--- src/rtl/ring_seq_core.sv ---
`default_nettype none
// ============================================================================
// Module      : ring_seq_core
// Description : Prescaled pattern sequencer. Every div+1 enabled cycles the
//               ring register steps through one of four patterns (rotate,
//               Johnson, bounce, fill). tick marks each new value; wrap marks
//               a return to the last loaded (or reset) origin value.
// Revision    : 1.0 - initial release
// ============================================================================
module ring_seq_core #(
  parameter int WIDTH = 8,   // ring length in bits, 2..32
  parameter int DIV_W = 16   // prescaler counter width
) (
  input  logic             clk,
  input  logic             rst_n,
  input  logic             en,
  input  logic [1:0]       mode,
  input  logic             dir,
  input  logic             load,
  input  logic [WIDTH-1:0] load_val,
  input  logic [DIV_W-1:0] div,
  output logic [WIDTH-1:0] ring,
  output logic             tick,
  output logic             wrap
);

  localparam logic [1:0] MODE_ROTATE  = 2'b00;
  localparam logic [1:0] MODE_JOHNSON = 2'b01;
  localparam logic [1:0] MODE_BOUNCE  = 2'b10;
  localparam logic [1:0] MODE_FILL    = 2'b11;

  localparam logic [WIDTH-1:0] RING_ONE = {{(WIDTH-1){1'b0}}, 1'b1};
  localparam logic [DIV_W-1:0] CNT_ONE  = {{(DIV_W-1){1'b0}}, 1'b1};

  logic [WIDTH-1:0] ring_q,   ring_d;
  logic [WIDTH-1:0] origin_q, origin_d;
  logic [DIV_W-1:0] cnt_q,    cnt_d;
  logic             bdir_q,   bdir_d;
  logic             tick_q,   tick_d;
  logic             wrap_q,   wrap_d;

  logic [WIDTH-1:0] step_ring;
  logic             step_bdir;
  logic             ring_zero;

  assign ring_zero = (ring_q == '0);

  // Pattern generator: the value (and bounce direction) a step would produce.
  always_comb begin
    step_ring = ring_q;
    step_bdir = bdir_q;
    case (mode)
      MODE_ROTATE: begin
        if (ring_zero) begin
          // All-zero is a fixed point of rotation; reseed with bit 0.
          step_ring = RING_ONE;
          step_bdir = 1'b0;
        end else if (dir) begin
          step_ring = {ring_q[0], ring_q[WIDTH-1:1]};
        end else begin
          step_ring = {ring_q[WIDTH-2:0], ring_q[WIDTH-1]};
        end
      end
      MODE_JOHNSON: begin
        if (dir) begin
          step_ring = {~ring_q[0], ring_q[WIDTH-1:1]};
        end else begin
          step_ring = {ring_q[WIDTH-2:0], ~ring_q[WIDTH-1]};
        end
      end
      MODE_BOUNCE: begin
        if (ring_zero) begin
          step_ring = RING_ONE;
          step_bdir = 1'b0;
        end else if (!bdir_q) begin
          // Moving up: turn around once the MSB end is reached.
          if (ring_q[WIDTH-1]) begin
            step_ring = ring_q >> 1;
            step_bdir = 1'b1;
          end else begin
            step_ring = ring_q << 1;
          end
        end else begin
          // Moving down: turn around once the LSB end is reached.
          if (ring_q[0]) begin
            step_ring = ring_q << 1;
            step_bdir = 1'b0;
          end else begin
            step_ring = ring_q >> 1;
          end
        end
      end
      MODE_FILL: begin
        if (&ring_q) begin
          step_ring = '0;
        end else if (dir) begin
          step_ring = {1'b1, ring_q[WIDTH-1:1]};
        end else begin
          step_ring = {ring_q[WIDTH-2:0], 1'b1};
        end
      end
      default: begin
        step_ring = ring_q;
        step_bdir = bdir_q;
      end
    endcase
  end

  // Next-state: load beats everything, en=0 freezes, prescaler gates steps.
  always_comb begin
    ring_d   = ring_q;
    origin_d = origin_q;
    cnt_d    = cnt_q;
    bdir_d   = bdir_q;
    tick_d   = 1'b0;
    wrap_d   = 1'b0;
    if (load) begin
      ring_d   = load_val;
      origin_d = load_val;
      cnt_d    = '0;
      bdir_d   = 1'b0;
    end else if (en) begin
      // >= rather than == so lowering div below cnt steps immediately.
      if (cnt_q >= div) begin
        cnt_d  = '0;
        ring_d = step_ring;
        bdir_d = step_bdir;
        tick_d = 1'b1;
        wrap_d = (step_ring == origin_q);
      end else begin
        cnt_d = cnt_q + CNT_ONE;
      end
    end
  end

  // State registers with asynchronous active-low reset.
  always_ff @(posedge clk or negedge rst_n) begin
    if (!rst_n) begin
      ring_q   <= RING_ONE;
      origin_q <= RING_ONE;
      cnt_q    <= '0;
      bdir_q   <= 1'b0;
      tick_q   <= 1'b0;
      wrap_q   <= 1'b0;
    end else begin
      ring_q   <= ring_d;
      origin_q <= origin_d;
      cnt_q    <= cnt_d;
      bdir_q   <= bdir_d;
      tick_q   <= tick_d;
      wrap_q   <= wrap_d;
    end
  end

  assign ring = ring_q;
  assign tick = tick_q;
  assign wrap = wrap_q;

endmodule
`default_nettype wire

--- config.mk ---
export PLATFORM = ihp-sg13g2
export DESIGN_NAME = ring_seq_core
export DESIGN_NICKNAME = d
export VERILOG_FILES = /design/src/rtl/ring_seq_core.sv
export SDC_FILE = /design/constraint.sdc
export NUM_CORES = 1
export LEC_CHECK = 0
export ABC_AREA = 1
export CAP_MARGIN = 5
export CORE_ASPECT_RATIO = 1.5
export CORE_MARGIN = 20
export CORE_UTILIZATION = 31
export CTS_BUF_LIST = sg13g2_buf_16
export DETAILED_ROUTE_END_ITERATION = 8
export DONT_BUFFER_PORTS = 1
export PLACE_DENSITY_LB_ADDON = 0.12
export SLEW_MARGIN = 30
export SYNTH_ARGS = -nofsm -noshare
export SYNTH_HDL_FRONTEND = slang
export SYNTH_SLANG_ARGS = --single-unit
--- constraint.sdc ---
create_clock -name clk -period 1.6 [get_ports clk]
set_input_delay 0.32 -clock clk [delete_from_list [all_inputs] [get_ports clk]]
set_output_delay 0.32 -clock clk [all_outputs]
set_load 0.02 [all_outputs]
==> results of run 1 <==
==> layer usage <==
layer   GRT usage [%]  vias up
Metal1              -     1210
Metal2           15.6      970
Metal3           7.79       25
Metal4              0        0
Metal5              0        -
==> layout make-up <==
type                    count  area, um2
clock buffers               9        408
inverters                  60        341
clock inverters             5       27.2
flip-flops and latches     35       1720
fillers                   878       7790
multi-input cells         231       2160
repair buffers             50        428
==> cell usage after synthesis, drive strengths merged, types with 3 or more instances <==
master / n
xnor2: 14
buf: 7
nor2: 26
nor2b: 8
nand3: 20
inv: 60
nand2: 68
a22oi: 7
a21oi: 20
and3: 3
o21ai: 35
nand2b: 9
a21o: 3
nor3: 9
dfrbpq: 35
nand4: 5
==> cell families (layout without fill, tap and decap cells) <==
family	count (synthesis)	count (layout)
and+or+nand+nor	150	150
DFF	35	35
buffers and inverters	67	124
muxes	1	1
AOI/OAI and AO/OA	65	65
xor gates and xnor gates	15	15
==> registers in the layout, summed over array words and instances (netlist names) <==
| signal | flops |
|---|---|
| bdir_q | 1 |
| cnt_q | 16 |
| origin_q | 8 |
| ring | 8 |
| tick | 1 |
| wrap | 1 |
==> how the worst min path moves through the flow <==
stage	slack (ns)	endpoint
detailed placement	0.30	origin_q[6]
global route	0.22	origin_q[0]
finish	0.23	origin_q[0]
CTS	0.22	origin_q[0]
global placement	0.30	origin_q[6]
floorplan	0.28	cnt_q[15]
==> timing repair <==
item | in CTS | in global routing
setup endpoints to repair | 1 | 25
setup buffers | 1 | 11
hold endpoints to repair | 0 | 0
gates resized for setup | 1 | 31
pin swaps | 2 | 16
==> where the power goes <==
part	total [mW]	switching, mW	internal, mW
clock	1.15	0.322	0.825
combinational	0.404	0.237	0.167
sequential	1.32	0.0265	1.29
total	2.87	0.586	2.28
==> flow_summary.json, run 1 <==
{
  "status": "finished with violations",
  "violations": "setup timing",
  "gp_congestion": 0.504,
  "grt_max_degree": 36,
  "ys_seq_elements": 35,
  "cts_buffers": 9,
  "first_global_vias": 2224,
  "wl_um": 9660,
  "reg2reg_from": "ring[6]",
  "clk_pin_slew_worst_paths_ns": 0.02,
  "layout-drive-gt1-share_pct": 13.1,
  "place.detailed.hpwl_um": 7590,
  "cts_tree": "done",
  "syn_area_per_cell_um2": 12.6,
  "dpl_worst_slack_ns": -0.0638,
  "routed-via-count": 2205,
  "io_pins": 41,
  "cp.depth": 13,
  "first_iter_violations": 117,
  "wirelength_metal2_um": 5900,
  "cpMaxStageDelayCell": "nand4_1",
  "die_h_um": 182,
  "rows": 36,
  "grtUsageTotal_pct": 5.64,
  "whs_ns": 0.231,
  "yosysTopAreaCell": "dfrbpq_1",
  "grt_pass1_wl_um": 14900,
  "synth_nets": 364,
  "fmax_mhz": 625,
  "synth-xor-area-share_pct": 5.20,
  "critical_path_required_ns": 1.64,
  "core_um2": 12900,
  "n_antenna_cell": 0,
  "final_antenna_net_count": 0,
  "final_nets": 418,
  "path_class": "reg2reg",
  "worst_pin_slew_ns": 0.217,
  "cts_hold_buf": 0,
  "reg2reg_to": "wrap",
  "synth.area.top_cells": "dfrbpq_1 41%, nand2_1 12%, o21ai_1 7.6%",
  "regToRegSetupSlack_ns": -0.0003,
  "post-route-min-period_ns": 1.60,
  "place_area_um2": 4450,
  "slowest_delay_ns": 0.21,
  "clock_path_buffers": 2,
  "hold_start": "load_val[0]",
  "hp-class": "in2reg",
  "power.density_nw_per_um2": 564,
  "clkSinkCount": 35,
  "drv_cap": 0,
  "tap_cells": 0,
  "wl_per_cell_um": 24.8,
  "crit_chain": "nand4_1 > o21ai_1 > buf_1 > buf_2 > nand2b_1 > o21ai_1 > nand2_2 > xnor2_1 > nor2_2 > nand2_2 > nor2_2 > nand2_1 > nor2_1",
  "ir_worst_vdd_v": 0.0145,
  "synth_cell_types": 26,
  "yosys.area_share.simple_pct": 29.4,
  "overflow": 0,
  "drv_fanout": 0,
  "power_leakage_nw": 502,
  "seq_area_frac_synth_pct": 40.9,
  "h-tree-depth": 3,
  "post-route-drc-count": 0,
  "crit_fanout": 2,
  "setup_viol": 1,
  "highest_layer": "Metal4",
  "crit_buf_inv": 2,
  "skew_ns": 0.00242,
  "antenna_found_initial": 0,
  "crit_start": "ring[6]",
  "vias_per_cell": 5.65,
  "finalPower_mw": 2.87,
  "synthCells": 333,
  "die_w_um": 135,
  "die_area_um2": 24600,
  "cts-root-buf": "buf_16",
  "drt_first_pass_iters": 4,
  "most-common-layout-cells": "61 x inv_1, 56 x nand2_1, 36 x buf_1, 35 x o21ai_1, 32 x dfrbpq_1",
  "slew_viol_final": 0,
  "path_delay_family": "simple AND/OR/NAND/NOR gates",
  "syn_to_final_growth_pct": 21.2,
  "clk_latency_ns": 0.16,
  "ys_warn_count": 1,
  "design_area_um2": 5080,
  "final_cells": 390,
  "setup_tns_ns": -0.000339,
  "layout_commonest_cell": "inv_1",
  "synthFlopType": "dfrbpq_1",
  "synth_mux_area_share_pct": 0.433,
  "synth-compound-area-share_pct": 14.6,
  "syn_area_um2": 4190,
  "cp.arrival_ns": 1.64,
  "synth.top_cell.area_share_pct": 40.9,
  "fin_util_pct": 39.5,
  "whs_path_depth": 1,
  "fin_crit_sh_pct": 100,
  "dp.cells": 365,
  "rr_worst_depth": 13,
  "synth_comb_area_leader": "simple AND/OR/NAND/NOR gates",
  "grt_setup_unrepaired": "true",
  "relSlewSlack_pct": 91.4,
  "io_buffers": 0,
  "dr_wl_metal3_um": 3620,
  "final.setup.worst_slack_ns": -0.000339,
  "crit_path_end": "wrap",
  "startpoint_type": "flip-flop",
  "hold_viol": 0,
  "cp-end-kind": "flip-flop",
  "wl_metal4_um": 138,
  "initial_core_util_pct": 32.6
}
Note: power is estimated with default switching activity, not from simulation.
==> run 2, diff against run 1 <==
--- a/config.mk
+++ b/config.mk
@@ -18,3 +18,4 @@
 export SYNTH_ARGS = -nofsm -noshare
 export SYNTH_HDL_FRONTEND = slang
 export SYNTH_SLANG_ARGS = --single-unit
+export TNS_END_PERCENT = 20
==> flow_summary.json, run 2 (synthesis gave the netlist of run 1 again) <==
{
  "dp.cells": 365,
  "setup_viol": 0,
  "drv_cap": 0,
  "routed-via-count": 2188,
  "use_metal2_pct": 15.6,
  "io_buffers": 0,
  "ir_worst_vdd_v": 0.0145,
  "startpoint_type": "flip-flop",
  "crit_fanout": 2,
  "power_leakage_nw": 504,
  "rows": 36,
  "wl_metal4_um": 160,
  "core_um2": 12900,
  "io_pins": 41,
  "gr-usage-metal4_pct": 0,
  "power.density_nw_per_um2": 565,
  "post-route-min-period_ns": 1.57,
  "gp_congestion": 0.504,
  "worst_pin_slew_ns": 0.222,
  "hold_viol": 0,
  "final_antenna_net_count": 0,
  "dr_wl_metal3_um": 3580,
  "cts_tree": "done",
  "clkSinkCount": 35,
  "first_global_vias": 2224,
  "hp-class": "in2reg",
  "grt_max_degree": 36,
  "drt_first_pass_iters": 4,
  "initial_core_util_pct": 32.6,
  "final_nets": 413,
  "first_iter_violations": 102,
  "h-tree-depth": 3,
  "largest_register_ffs": 16,
  "wl_um": 9610,
  "overflow": 0,
  "clock_path_buffers": 2,
  "wirelength_metal2_um": 5880,
  "fin_crit_sh_pct": 98.3,
  "finalPower_mw": 2.86,
  "tap_cells": 0,
  "fmax_mhz": 636,
  "syn_to_final_growth_pct": 20.7,
  "grtUsageTotal_pct": 5.64,
  "layout-drive-gt1-share_pct": 13.2,
  "die_w_um": 135,
  "wl_per_cell_um": 25.0,
  "most-common-layout-cells": "61 x inv_1, 55 x nand2_1, 35 x o21ai_1, 33 x dfrbpq_1, 31 x buf_1",
  "final_cells": 385,
  "antenna_found_initial": 0,
  "regMostFlops": "cnt_q",
  "vias_per_cell": 5.68,
  "clk_latency_ns": 0.16,
  "relSlewSlack_pct": 91.2,
  "clk_pin_slew_worst_paths_ns": 0.02,
  "critical_path_required_ns": 1.64,
  "n_antenna_cell": 0,
  "regToRegSetupSlack_ns": 0.03,
  "use_metal3_pct": 7.79,
  "cts-root-buf": "buf_16",
  "drv_fanout": 0,
  "die_area_um2": 24600,
  "place.detailed.hpwl_um": 7590,
  "grt_setup_unrepaired": "true",
  "cts_buffers": 9,
  "layout_commonest_cell": "inv_1",
  "grt_pass1_wl_um": 14900,
  "cts_hold_buf": 0,
  "skew_ns": 0.00190,
  "status": "finished clean",
  "cp-end-kind": "flip-flop",
  "die_h_um": 182,
  "top_usage_layer": "Metal2",
  "cp.arrival_ns": 1.61,
  "slew_viol_final": 0,
  "path_class": "reg2reg",
  "post-route-drc-count": 0
}
## run 2: cell count changes in the layout (fill, tap and decap cells not counted)
cell,before,now
nand2_1,56,55
dfrbpq_1,32,33
buf_8,2,3
dfrbpq_2,3,2
buf_1,36,31
buf_2,10,9
nand2_2,12,13
## run 2: layer usage
metal / part of all wire, % / up-vias
Metal1: - / 1200
Metal3: 37 / 34
Metal5: 0 / -
Metal2: 61 / 954
Metal4: 1.7 / 0
## run 2: through the flow
step	worst slack [ns]	TNS (ns)	hold slack (ns)	util (%)	cell area, um2
5_1_grt	-0.103	-0.195	0.218	39.3	5060
3_5_place_dp	-0.0638	-0.0638	0.302	34.6	4450
4_1_cts	0.0204	0	0.220	38.1	4900
6_report	0.0267	0	0.230	39.3	5060
2_1_floorplan	0.188	0	0.277	-	4190
3_3_place_gp	-0.104	-0.104	0.298	34.6	4450
## run 2: cell type report
class                           instances  area [um2]
Timing Repair Buffer                   45         406
Clock buffer                            9         408
Fill cell                             874        7810
Inverter                               60         341
Sequential cell                        35        1720
Clock inverter                          5        27.2
Multi-Input combinational cell        231        2160
## run 2: repair_timing
| action | CTS | global route |
|---|---|---|
| setup buffers | 1 | 5 |
| pin swaps | 2 | 13 |
| setup endpoints to repair | 1 | 25 |
| endpoints found under the hold margin | 0 | 0 |
| gates cloned | 0 | 0 |
| gates resized for setup | 1 | 31 |
## run 2: worst max-delay path, stage by stage, from the launching register on
cell and delay [ns]:
dfrbpq_2 0.19, nand4_1 0.20, o21ai_1 0.20, buf_1 0.12
buf_2 0.08, nand2b_1 0.08, o21ai_1 0.12, nand2_2 0.08
xnor2_1 0.12, nor2_2 0.06, nand2_2 0.06, nor2_2 0.05
nand2_1 0.05, nor2_1 0.05
## run 2: final timing paths
kind | start | endpoint | cells past startpoint
min in group asynchronous | rst_n | tick | 0
setup / recovery | ring[6] | wrap | 13
max in group asynchronous | rst_n | cnt_q[11] | 0
hold reg to reg | origin_q[6] | origin_q[6] | 2
hold / removal | load_val[0] | origin_q[0] | 1
setup reg to reg | ring[6] | wrap | 13
## run 2: report_power, final
part	switching [mW]	total, mW	internal, mW
logic	0.232	0.395	0.163
clock network	0.322	1.15	0.825
registers	0.0300	1.32	1.29
==> run 3, diff against run 2 <==
--- a/config.mk
+++ b/config.mk
@@ -9,7 +9,7 @@
 export CAP_MARGIN = 5
 export CORE_ASPECT_RATIO = 1.5
 export CORE_MARGIN = 20
-export CORE_UTILIZATION = 31
+export CORE_UTILIZATION = 48
 export CTS_BUF_LIST = sg13g2_buf_16
 export DETAILED_ROUTE_END_ITERATION = 8
 export DONT_BUFFER_PORTS = 1
==> flow_summary.json, run 3 (synthesis gave the netlist of run 1 again) <==
{
  "place.detailed.hpwl_um": 6690,
  "n_antenna_cell": 0,
  "io_buffers": 0,
  "crit_fanout": 3,
  "cell_internal_pwr_mw": 2.24,
  "power_leakage_nw": 238,
  "ir_worst_vdd_v": 0.00485,
  "cts-root-buf": "buf_16",
  "power.density_nw_per_um2": 576,
  "setup_tns_ns": 0,
  "die_w_um": 116,
  "cts_tree": "done",
  "highest_layer": "Metal4",
  "die_area_um2": 18000,
  "first_global_vias": 2131,
  "p_sw_mw": 0.556,
  "dr_wl_metal3_um": 3180,
  "rows": 29,
  "drv_fanout": 0,
  "die_h_um": 154,
  "routed-via-count": 2185,
  "largest_register_ffs": 16,
  "vias_per_cell": 5.87,
  "clkSinkCount": 35,
  "regMostFlops": "cnt_q",
  "startpoint_type": "flip-flop",
  "critical_path_required_ns": 1.64,
  "p_comb_share_pct": 11.9,
  "drv_cap": 0,
  "initial_core_util_pct": 50.4,
  "setup_viol": 0,
  "fmax_mhz": 670,
  "relSlewSlack_pct": 90.5,
  "io_pins": 41,
  "rr_worst_depth": 12,
  "final_nets": 400,
  "final_antenna_net_count": 0,
  "clock_path_buffers": 2,
  "syn_to_final_growth_pct": 16.1,
  "slew_viol_final": 0,
  "grtUsageTotal_pct": 6.93,
  "core_um2": 8310,
  "p_clk_share_pct": 40.6,
  "wl_per_cell_um": 23.0,
  "overflow": 0,
  "status": "finished clean",
  "cp.arrival_ns": 1.53,
  "hold_viol": 0,
  "antenna_found_initial": 0,
  "fin_crit_sh_pct": 93.3,
  "seqPwrFrac_pct": 47.5,
  "wirelength_metal2_um": 4990,
  "post-route-min-period_ns": 1.49,
  "first_iter_violations": 124,
  "gp_congestion": 0.507,
  "layout_commonest_cell": "nand2_1",
  "tap_cells": 0,
  "clk_pin_slew_worst_paths_ns": 0.02,
  "clk_latency_ns": 0.16,
  "cts_buffers": 9,
  "drt_first_pass_iters": 4,
  "fin_util_pct": 58.5,
  "path_class": "reg2reg",
  "skew_ns": 0.00318,
  "switching_share_pct": 19.9,
  "post-route-drc-count": 0,
  "grt_pass1_wl_um": 13500,
  "hp-class": "in2reg",
  "worst_pin_slew_ns": 0.237,
  "layout-drive-gt1-share_pct": 8.60,
  "wl_um": 8570,
  "cp-end-kind": "flip-flop",
  "wl_metal4_um": 388,
  "grt_max_degree": 36,
  "h-tree-depth": 3,
  "whs_path_depth": 1,
  "grt_setup_unrepaired": "true",
  "most-common-layout-cells": "62 x nand2_1, 61 x inv_1, 35 x o21ai_1, 32 x dfrbpq_1, 26 x buf_1"
}
-- run 3: repair_timing --
item                                    CTS  global route
setup buffers                             0             3
endpoints found under the setup margin    0            16
hold buffers                              0             0
gates resized for setup                   0            14
-- run 3: layout make-up --
cell class | count | area, um2
inverters | 60 | 337
flip-flops and latches | 35 | 1720
fillers | 490 | 3450
clock inverters | 5 | 27.2
clock buffers | 9 | 408
multi-input cells | 231 | 2110
repair buffers | 32 | 263
-- run 3: through the flow --
stage	setup slack (ns)	power [mW]	area, um2	hold slack, ns	cells
after global placement	0.0606	1.66	4360	0.299	355
final	0.107	2.80	4860	0.237	372
after CTS	0.0233	2.81	4800	0.229	369
after floorplan	0.188	1.56	4190	0.277	333
after detailed placement	0.0343	1.66	4360	0.300	355
after global routing	-0.0441	2.91	4860	0.240	372
-- run 3: worst paths after layout --
check	start	slack (ns)	to
setup / recovery	ring[7]	0.11	wrap
hold reg to reg	origin_q[5]	0.30	origin_q[5]
min in group asynchronous	rst_n	0.26	origin_q[5]
setup reg to reg	ring[7]	0.11	wrap
hold / removal	load_val[0]	0.24	origin_q[0]
max in group asynchronous	rst_n	1.31	origin_q[3]
-- run 3: per-layer routing --
layer   global-route usage (%)  up-vias
Metal1                       -     1170
Metal5                       0        -
Metal2                    19.8      964
Metal3                    9.24       51
Metal4                   0.107        0
-- run 3: power by group through the flow --
stage / clock, mW / sequential [mW] / combinational [mW]
after global routing: 1.19 / 1.34 / 0.378
after CTS: 1.15 / 1.33 / 0.328
after floorplan: 0 / 1.35 / 0.211
after global placement: 0 / 1.33 / 0.325
final: 1.14 / 1.33 / 0.334
after detailed placement: 0 / 1.34 / 0.325
-- run 3: critical path, cell delays in order, from the launching register on --
cell and delay (ns):
dfrbpq_2 0.19, nand4_1 0.18, o21ai_1 0.19, buf_2 0.13, nand2b_1 0.06, o21ai_1 0.12
nand2_2 0.08, xnor2_1 0.11, nor2_1 0.07, nand2_1 0.07, nor2_1 0.07, nand2_1 0.06
nor2_1 0.05
